===== config.mk =====
export PLATFORM = ihp-sg13g2
export DESIGN_NAME = instqueue_mw
export DESIGN_NICKNAME = d
export VERILOG_FILES = /design/src/rtl/instqueue_mw.sv
export SDC_FILE = /design/constraint.sdc
export NUM_CORES = 1
export LEC_CHECK = 0
export BUFFER_PORTS_ARGS = -buffer_cell sg13g2_buf_2
export CORE_MARGIN = 24
export CORE_UTILIZATION = 40
export CTS_BUF_LIST = sg13g2_buf_16
export DETAILED_ROUTE_END_ITERATION = 8
export PLACE_DENSITY = 0.67
export SYNTH_ARGS = -nofsm -noshare
export SYNTH_HDL_FRONTEND = slang
export SYNTH_SLANG_ARGS = --single-unit
export TNS_END_PERCENT = 20

===== constraint.sdc =====
create_clock -name clk_in -period 1.7 [get_ports clk_in]
set_input_delay 0.17 -clock clk_in [delete_from_list [all_inputs] [get_ports clk_in]]
set_output_delay 0.17 -clock clk_in [all_outputs]
set_load 0.01 [all_outputs]

===== src/rtl/instqueue_mw.sv =====
// Multi-lane in-order instruction queue between fetch and decode: up to IN_W pushes and OUT_W pops per cycle, registered issue (1 cycle min latency).
// Fetch sees ready only when a full IN_W bundle fits; stall_in blocks issue; rdy_in freezes everything; any redirect flushes.
module instqueue_mw #(
  parameter int unsigned DEPTH = 8,
  parameter int unsigned IN_W  = 2,
  parameter int unsigned OUT_W = 2,
  parameter int unsigned IDW   = 32,
  parameter int unsigned AW    = 32,
  localparam int unsigned CIW  = $clog2(IN_W + 1),
  localparam int unsigned CNW  = $clog2(DEPTH + 1)
) (
  input  logic                 clk_in,
  input  logic                 rst_n_in,
  input  logic                 rdy_in,
  input  logic                 stall_in,
  input  logic [CIW-1:0]       if_instqueue_cnt_in,
  input  logic [IN_W*IDW-1:0]  if_instqueue_inst_in,
  input  logic [IN_W*AW-1:0]   if_instqueue_pc_in,
  output logic                 instqueue_if_rdy_out,
  input  logic                 rob_instqueue_rst_in,
  input  logic                 decoder_instqueue_rst_in,
  input  logic                 bp_instqueue_rst_in,
  output logic [OUT_W-1:0]     instqueue_decoder_en_out,
  output logic [OUT_W*IDW-1:0] instqueue_decoder_inst_out,
  output logic [OUT_W*AW-1:0]  instqueue_decoder_pc_out,
  output logic [CNW-1:0]       instqueue_count_out
);

  localparam int unsigned PW = $clog2(DEPTH);

  logic [IDW-1:0] mem_inst [DEPTH];
  logic [AW-1:0]  mem_pc   [DEPTH];

  logic [PW-1:0]  head;
  logic [PW-1:0]  tail;
  logic [CNW-1:0] count;

  logic [OUT_W-1:0]           en_q;
  logic [OUT_W-1:0][IDW-1:0]  inst_q;
  logic [OUT_W-1:0][AW-1:0]   pc_q;

  logic [IN_W-1:0][IDW-1:0]   fetch_inst;
  logic [IN_W-1:0][AW-1:0]    fetch_pc;

  logic           flush;
  logic           can_push;
  logic [CIW-1:0] push_n;
  logic [CNW-1:0] pop_n;
  logic [CNW-1:0] count_nxt;

  assign fetch_inst = if_instqueue_inst_in;
  assign fetch_pc   = if_instqueue_pc_in;

  assign flush = rob_instqueue_rst_in | decoder_instqueue_rst_in | bp_instqueue_rst_in;

  // Ready looks only at the registered count, so a same-cycle pop never frees room early.
  assign can_push = (count <= CNW'(DEPTH - IN_W));
  assign instqueue_if_rdy_out = can_push;

  always_comb begin
    push_n = '0;
    if (can_push) push_n = if_instqueue_cnt_in;
  end

  always_comb begin
    pop_n = '0;
    if (!stall_in) pop_n = (count > CNW'(OUT_W)) ? CNW'(OUT_W) : count;
  end

  assign count_nxt = count + CNW'(push_n) - pop_n;

  // Storage is not reset: slots are only read after being written.
  always_ff @(posedge clk_in) begin
    if (rdy_in && !flush) begin
      for (int i = 0; i < int'(IN_W); i++) begin
        if (i < int'(push_n)) begin
          mem_inst[tail + PW'(i)] <= fetch_inst[i];
          mem_pc[tail + PW'(i)]   <= fetch_pc[i];
        end
      end
    end
  end

  always_ff @(posedge clk_in or negedge rst_n_in) begin
    if (!rst_n_in) begin
      head  <= '0;
      tail  <= '0;
      count <= '0;
    end else if (rdy_in) begin
      if (flush) begin
        head  <= '0;
        tail  <= '0;
        count <= '0;
      end else begin
        head  <= head + PW'(pop_n);
        tail  <= tail + PW'(push_n);
        count <= count_nxt;
      end
    end
  end

  // Issue registers: lanes beyond the pop width keep whatever they held.
  always_ff @(posedge clk_in or negedge rst_n_in) begin
    if (!rst_n_in) begin
      en_q   <= '0;
      inst_q <= '0;
      pc_q   <= '0;
    end else if (rdy_in) begin
      if (flush) begin
        en_q <= '0;
      end else begin
        for (int k = 0; k < int'(OUT_W); k++) begin
          en_q[k] <= (k < int'(pop_n));
          if (k < int'(pop_n)) begin
            inst_q[k] <= mem_inst[head + PW'(k)];
            pc_q[k]   <= mem_pc[head + PW'(k)];
          end
        end
      end
    end
  end

  assign instqueue_decoder_en_out   = en_q;
  assign instqueue_decoder_inst_out = inst_q;
  assign instqueue_decoder_pc_out   = pc_q;
  assign instqueue_count_out        = count;

endmodule


==> reports/metrics.yaml, run 1 <==
floorplanning:
  die_area_um2: 223000
  n_tap_cell: 0
  chipWidth_um: 472
  dieHeight_um: 472
  core_um2: 178000
  start_util: 0.404
  rows: 111
  pin_count: 272
timing:
  fmax_mhz: 641
  setup-violations-final: 0
  tightest_slew_ps: 441
  rsz0062_at_grt: "true"
  final.period_utilization: 0.917
  skew_ps: 18.3
  final_max_slew_viol_count: 0
  min_period_ps: 1560
  hold_viol_final: 0
  relSlewSlack: 0.824
  whs_ps: 86.1
  drv_fanout: 1
placed_design:
  hpwl_um: 126000
  io_buffers: 271
  gp_congestion: 0.516
global_routing:
  overflow: 0
  grt_usage: 0.0931
  grt_max_degree: 17
  grt_pass1_wl_um: 240000
  antenna_found_initial: 1
  grt_pass1_vias: 30900
clocking:
  insertion_delay_ps: 360
  clk_pin_slew_ps: 30
  cts-buffers-inserted: 99
  tritoncts: "done"
  clk_path_buf_depth: 3
  cts_sinks: 652
  clockRootBuffer: "buf_16"
  h-tree-depth: 4
routing:
  drtIter0Drc: 1382
  ant_nets: 0
  wl_metal4_um: 3700
  num_vias: 30000
  routed_wl_um: 164000
  via_per_inst: 6.14
  routedWlPerCell_um: 33.6
  first_pass_iters: 5
  wl_metal2_um: 84500
  drc: 0
  wl_metal3_um: 75800
synth:
  synth-seq-area-share: 0.445
  ys_warn_count: 1
  synth.avg_cell_area_um2: 19.1
  synth_ff_type: "dfrbpq_1"
  syn_inst: 3768
  syn-cell-area_um2: 71900
  synth_cell_types: 36
  ys_ff_latch: 652
cells_and_area:
  drive_gt1_frac: 0.154
  layout_commonest_cell: "dfrbpq_1"
  syn2layout_area_growth_pct: 18.6
  nets: 5013
  layout_common_cells: "dfrbpq_1, mux2_1, a21oi_1"
  antenna_cells: 0
worst_setup_path:
  cp-start-kind: "register"
  required_ps: 1920
  end_kind: "register"
  worstPathArrival_ps: 1780
  critPathKind: "reg2reg"
  critPathMaxFanout: 8
power_and_ir_drop:
  report.power.total_uw: 43000
  pwr-share-comb: 0.109
  irDropWorstVdd_v: 0.0132
  internal_power_uw: 35200
  switchingPower_uw: 7800
  leakage_uw: 6.38
  p_clk_frac: 0.341
  swShare: 0.181
  seq_power_share: 0.550
  p_per_area_nw_per_um2: 505
run_status:
  run_status: "complete, but fails checks"
  violations: "fanout limit"
job:
  drv_cap: 0
hold_path:
  hold_path.class: "in2reg"
==> layer usage <==
| metal | share of wire | vias to the layer above | track usage |
|---|---|---|---|
| Metal1 | - | 15500 | - |
| Metal5 | 0.00051 | - | 0 |
| Metal4 | 0.023 | 14 | 0.00169 |
| Metal2 | 0.51 | 13900 | 0.217 |
| Metal3 | 0.46 | 568 | 0.159 |
==> synth_stat cells (6+ instances only) <==
| master | instances | share of area |
|---|---|---|
| nand3_1 | 6 | 0.00076 |
| buf_1 | 179 | 0.018 |
| nand2b_1 | 18 | 0.0023 |
| mux2_1 | 629 | 0.16 |
| buf_4 | 83 | 0.017 |
| nor2_1 | 170 | 0.017 |
| or3_1 | 6 | 0.0011 |
| o21ai_1 | 310 | 0.039 |
| mux4_1 | 145 | 0.077 |
| nand2_1 | 306 | 0.031 |
| buf_8 | 96 | 0.032 |
| nor2b_1 | 396 | 0.050 |
| a22oi_1 | 8 | 0.0012 |
| dfrbpq_1 | 652 | 0.44 |
| buf_16 | 23 | 0.015 |
| a21oi_2 | 13 | 0.0026 |
| a21oi_1 | 567 | 0.072 |
| inv_1 | 10 | 0.00076 |
| buf_2 | 85 | 0.011 |
| a221oi_1 | 11 | 0.0022 |
| and2_1 | 22 | 0.0028 |
==> worst max-delay path, stage by stage, from the launching register on <==
cell	delay, ps
dfrbpq_1	200
buf_1	110
nand2b_2	140
nand2b_2	150
or2_2	190
nor2_2	120
buf_8	130
buf_1	230
nand2_1	100
o21ai_1	50
==> through the flow <==
stage           util  setup TNS, ps  std cells  cell area (um^2)  setup slack (ps)
2_1_floorplan      -              0       4279             75600               256
3_3_place_gp   0.442          -2070       4683             78500             -95.2
3_5_place_dp   0.442          -3680       4686             78500              -245
4_1_cts        0.478          -55.2       4874             84800             -26.7
5_1_grt        0.480          -29.4       4889             85200             -22.4
6_report       0.480              0       4889             85200               141
==> cells by family after synthesis <==
kind of cell / Yosys count / share of synthesized area
mux: 774 / 0.236
compound gates: 911 / 0.117
xor+xnor: 4 / 0.000808
flops: 652 / 0.445
other cells: 1 / 0.000101
simple gates: 950 / 0.109
buf+inv: 476 / 0.0924
==> path summary, 6_finish.rpt <==
path	end	from	cells past startpoint	slack, ps
setup / recovery	mem_inst[0][31]$_DFFE_PP_	instqueue_count_out[3]$_DFFE_PN0P_	9	140
hold / removal	mem_pc[0][21]$_DFFE_PP_	if_instqueue_pc_in[53]	3	90
setup reg to reg	mem_inst[0][31]$_DFFE_PP_	instqueue_count_out[3]$_DFFE_PN0P_	9	140
hold reg to reg	instqueue_decoder_inst_out[60]$_DFFE_PN0P_	instqueue_decoder_inst_out[60]$_DFFE_PN0P_	2	280
max in group asynchronous	instqueue_decoder_inst_out[42]$_DFFE_PN0P_	rst_n_in	3	990
min in group asynchronous	instqueue_decoder_pc_out[3]$_DFFE_PN0P_	rst_n_in	2	320
==> power by group through the flow <==
stage	Sequential, uW	Combinational (uW)	Clock, uW
floorplan	23600	3210	0
global placement	23800	4470	0
detailed placement	23800	4550	0
CTS	23700	4700	14700
global route	23800	5160	15300
finish	23700	4710	14700
==> what timing repair did <==
action / CTS / global route
setup endpoints to repair: 120 / 372
setup buffers: 3 / 6
pin swaps: 0 / 2
hold buffers: 71 / 9
endpoints found under the hold margin: 315 / 19
gates resized for setup: 4 / 35
==> final cells by class <==
cell class	instances	area, um^2
Fill cell	9989	92400
Multi-Input combinational cell	2639	33300
Sequential cell	652	31900
Timing Repair Buffer	962	11000
Clock buffer	113	5130
Tie cell	512	3720
Inverter	10	56.2
Clock inverter	1	10.9
==> registers in the layout, summed over array words and instances, names as in the netlist <==
register / cells
mem_inst: 256
mem_pc: 256
instqueue_decoder_inst_out: 64
instqueue_decoder_pc_out: 64
instqueue_count_out: 4
head: 3
tail: 3
instqueue_decoder_en_out: 2
(Power assumes the default switching activity.)
==> run 2, diff against run 1 <==
RECOVER_POWER = 25   (was unset)
==> reports/metrics.yaml, run 2 (synthesis gave the netlist of run 1 again) <==
worst_setup_path:
  end_kind: "register"
  critPathMaxFanout: 8
  critPathKind: "reg2reg"
  cp-start-kind: "register"
  required_ps: 1940
  worstPathArrival_ps: 1810
  reg2reg_depth: 9
power_and_ir_drop:
  seq_power_share: 0.551
  p_per_area_nw_per_um2: 505
  switchingPower_uw: 7780
  swShare: 0.181
  leakage_uw: 6.38
  pwr-share-comb: 0.108
  p_clk_frac: 0.341
  irDropWorstVdd_v: 0.0132
  internal_power_uw: 35200
clocking:
  tritoncts: "done"
  cts_sinks: 652
  h-tree-depth: 4
  clk_pin_slew_ps: 30
  cts-buffers-inserted: 99
  insertion_delay_ps: 360
  clk_path_buf_depth: 3
  clockRootBuffer: "buf_16"
timing:
  fmax_mhz: 639
  min_period_ps: 1570
  tightest_slew_ps: 445
  skew_ps: 19.0
  final_max_slew_viol_count: 0
  hold_viol_final: 0
  final.period_utilization: 0.921
  whs_ps: 83.5
  relSlewSlack: 0.822
  rsz0062_at_grt: "true"
  final.setup.tns_ps: 0
  drv_fanout: 1
  setup-violations-final: 0
placed_design:
  place_area_um2: 78500
  gp_congestion: 0.516
  io_buffers: 271
  hpwl_um: 126000
floorplanning:
  pin_count: 272
  start_util: 0.404
  core_um2: 178000
  chipWidth_um: 472
  rows: 111
  dieHeight_um: 472
  n_tap_cell: 0
  die_area_um2: 223000
routing:
  drtIter0Drc: 1373
  drc: 0
  first_pass_iters: 5
  routedWlPerCell_um: 33.5
  num_vias: 30100
  routed_wl_um: 164000
  ant_nets: 0
  via_per_inst: 6.15
global_routing:
  overflow: 0
  grt_pass1_vias: 30900
  grt_usage: 0.0931
  antenna_found_initial: 1
  grt_max_degree: 17
  grt_pass1_wl_um: 240000
hold_path:
  hold_path.class: "in2reg"
  hold_depth: 3
cells_and_area:
  syn2layout_area_growth_pct: 18.2
  layout_common_cells: "dfrbpq_1, mux2_1, a21oi_1"
  layout_commonest_cell: "dfrbpq_1"
  final_area_um2: 85000
  top_regs: "mem_inst (256), mem_pc (256)"
  drive_gt1_frac: 0.132
  nets: 5013
run_status:
  violations: "fanout limit"
  run_status: "complete, but fails checks"
job:
  drv_cap: 0
[run 2: final timing paths]
check	endpoint	from	slack, ps
min in group asynchronous	tail[0]$_DFFE_PN0P_	rst_n_in	470
max in group asynchronous	instqueue_decoder_inst_out[48]$_DFFE_PN0P_	rst_n_in	460
min reg2reg	instqueue_decoder_inst_out[60]$_DFFE_PN0P_	instqueue_decoder_inst_out[60]$_DFFE_PN0P_	280
max reg2reg	instqueue_decoder_inst_out[25]$_DFFE_PN0P_	head[1]$_DFFE_PN0P_	130
max	instqueue_decoder_inst_out[25]$_DFFE_PN0P_	head[1]$_DFFE_PN0P_	130
min	mem_pc[0][21]$_DFFE_PP_	if_instqueue_pc_in[53]	80
[run 2: area by class of cell]
class	instances	area [um^2]
Clock inverter	1	10.9
Sequential cell	652	31900
Multi-Input combinational cell	2639	33300
Inverter	10	56.2
Clock buffer	113	5130
Tie cell	512	3720
Fill cell	10000	92700
Timing Repair Buffer	962	10800
Antenna cell	1	5.44
[run 2: metal layers]
| layer | share of wire | GRT usage | wire [um] | vias to the layer above |
|---|---|---|---|---|
| Metal5 | 0.00076 | 0 | 124 | - |
| Metal4 | 0.024 | 0.00169 | 4020 | 18 |
| Metal3 | 0.46 | 0.159 | 75800 | 605 |
| Metal2 | 0.51 | 0.217 | 84000 | 13900 |
| Metal1 | - | - | - | 15500 |
[run 2: worst max-delay path, stage by stage, from the launching register on]
cell and delay [ps]:
dfrbpq_1 230, buf_4 150, buf_8 100, buf_8 90
buf_2 80, buf_1 190, buf_2 140, mux2_1 160
mux4_1 200, mux2_1 120
[run 2: power by group through the flow]
stage	registers, uW	clock network [uW]	logic [uW]
3_5_place_dp	23800	0	4550
6_report	23600	14700	4630
4_1_cts	23700	14700	4700
5_1_grt	23800	15300	5090
3_3_place_gp	23800	0	4470
2_1_floorplan	23600	0	3210
[run 2: what timing repair did]
action,CTS,global route
hold buffers,71,9
pin swaps,0,2
hold endpoints to repair,315,19
gates resized for setup,4,35
setup endpoints to repair,120,372
setup buffers,3,6
[run 2: through the flow]
stage | utilization | cells | power, uW | setup slack, ps
after floorplan | - | 4279 | 26900 | 256
final | 0.478 | 4890 | 42900 | 134
after global placement | 0.442 | 4683 | 28200 | -95.2
after detailed placement | 0.442 | 4686 | 28400 | -245
after global routing | 0.478 | 4889 | 44200 | -22.4
after CTS | 0.478 | 4874 | 43100 | -26.7
==> run 3, diff against run 2 <==
CORE_UTILIZATION = 60   (was 40)
PLACE_DENSITY = 0.91   (was 0.67)
==> reports/metrics.yaml, run 3 (synthesis gave the netlist of run 1 again) <==
global_routing:
  grt_max_degree: 17
  overflow: 0
  antenna_found_initial: 0
  grt_pass1_wl_um: 267000
  grt_pass1_vias: 32700
  grt_usage: 0.149
floorplanning:
  chipWidth_um: 394
  die_area_um2: 155000
  core_um2: 118000
  n_tap_cell: 0
  pin_count: 272
  start_util: 0.611
  rows: 90
  dieHeight_um: 394
worst_setup_path:
  cp-start-kind: "register"
  reg2reg_from: "instqueue_count_out[3]$_DFFE_PN0P_"
  crit_start: "instqueue_count_out[3]$_DFFE_PN0P_"
  max_stage_delay_ps: 230
  worstPathArrival_ps: 1880
  reg2reg_slack_ps: 30
  required_ps: 1910
  end_kind: "register"
  critPathMaxFanout: 8
  critPathKind: "reg2reg"
  crit_buf_inv: 5
  cp_cell_sequence: "inv_1 -> and2_2 -> o21ai_1 -> buf_2 -> nor4_2 -> buf_8 -> buf_2 -> buf_1 -> a21oi_1 -> o21ai_1"
  cpMaxStageDelayCell: "nor4_2"
  crit_family: "buffers and inverters"
timing:
  final_max_slew_viol_count: 0
  tightest_slew_ps: 487
  skew_ps: 10.0
  min_period_ps: 1670
  final.period_utilization: 0.980
  rsz0062_at_grt: "true"
  hold_viol_final: 0
  drv_fanout: 1
  fmax_mhz: 600
  layout_setup_ws_ps: 34.1
  whs_ps: 55.1
  relSlewSlack: 0.806
  setup-violations-final: 0
routing:
  num_vias: 33800
  drtIter0Drc: 3115
  routedWlPerCell_um: 37.7
  first_pass_iters: 7
  via_per_inst: 7.01
  ant_nets: 0
  drc: 0
  routed_wl_um: 182000
power_and_ir_drop:
  report.power.total_uw: 43200
  irDropWorstVdd_v: 0.00823
  p_per_area_nw_per_um2: 513
  leakage_uw: 2.85
clocking:
  insertion_delay_ps: 350
  clockRootBuffer: "buf_16"
  cts_sinks: 652
  tritoncts: "done"
  clk_pin_slew_ps: 30
  h-tree-depth: 4
  cts-buffers-inserted: 99
  clk_path_buf_depth: 3
cells_and_area:
  top_regs: "mem_inst (256), mem_pc (256)"
  syn2layout_area_growth_pct: 17.2
  layout_commonest_cell: "dfrbpq_1"
  final_area_um2: 84200
  antenna_cells: 0
  nets: 4949
  layout_common_cells: "dfrbpq_1, mux2_1, a21oi_1"
  drive_gt1_frac: 0.135
placed_design:
  place_area_um2: 78900
  gp_congestion: 0.547
  io_buffers: 271
  pre_cts_ws_ps: -8.58
  hpwl_um: 126000
job:
  drv_cap: 0
hold_path:
  hold_path.class: "in2reg"
  min-delay-start: "if_instqueue_inst_in[52]"
run_status:
  run_status: "complete, but fails checks"
  violations: "fanout limit"
==> run 3: changes by cell type in the layout (fill, tap and decap cells not counted), moves of 5 or more <==
cell           previous run  this run
buf_1                   388       369
buf_16                  114       119
buf_2                   301       312
buf_4                    71        58
buf_8                   121       134
dlygate4sd3_1            80        19
==> run 3: layout make-up <==
cell class	instances	area (um^2)
sequential	652	31900
tie	512	3720
clock buffer	113	5130
inverter	10	54.4
multi-input combinational	2639	33300
timing repair buffer	898	10100
fill	4533	33400
clock inverter	1	10.9
==> run 3: tightest hold or removal path, delay by kind of cell <==
family          cells  cell delay [ps]
simple gates        1               50
buf+inv             1              110
compound gates      1               40
==> run 3: path summary, 6_finish.rpt <==
kind / end / depth (start not counted)
setup / recovery: mem_inst[0][27]$_DFFE_PP_ / 10
setup reg to reg: mem_inst[0][27]$_DFFE_PP_ / 10
hold / removal: mem_inst[3][20]$_DFFE_PP_ / 3
max in group asynchronous: instqueue_decoder_inst_out[46]$_DFFE_PN0P_ / 4
hold reg to reg: instqueue_decoder_pc_out[36]$_DFFE_PN0P_ / 2
min in group asynchronous: instqueue_decoder_pc_out[49]$_DFFE_PN0P_ / 2
==> run 3: where the power goes <==
part | internal (uW) | switching (uW)
logic | 2450 | 2400
clock network | 9640 | 4940
registers | 23000 | 777
==> run 3: per-layer routing <==
layer | track usage | share of wire | up-vias | routed length (um)
Metal1 | - | - | 15400 | -
Metal2 | 0.376 | 0.49 | 16000 | 89300
Metal3 | 0.214 | 0.41 | 2357 | 73800
Metal4 | 0.0210 | 0.099 | 42 | 18100
Metal5 | 0.00110 | 0.0030 | - | 539
==> run 3: per-stage QoR <==
step	setup TNS [ps]	std cells	utilization
6_report	0	4825	0.716
4_1_cts	0	4822	0.717
5_1_grt	-80.8	4825	0.716
3_3_place_gp	0	4686	0.671
2_1_floorplan	0	4279	-
3_5_place_dp	-19.0	4688	0.671
==> run 3: timing repair <==
action | 4_1_cts | 5_1_grt
pin swaps | 0 | 2
resized for setup | 0 | 19
hold buffers | 19 | 0
hold endpoints to repair | 32 | 0
setup endpoints to repair | 1 | 120
setup buffers | 1 | 4
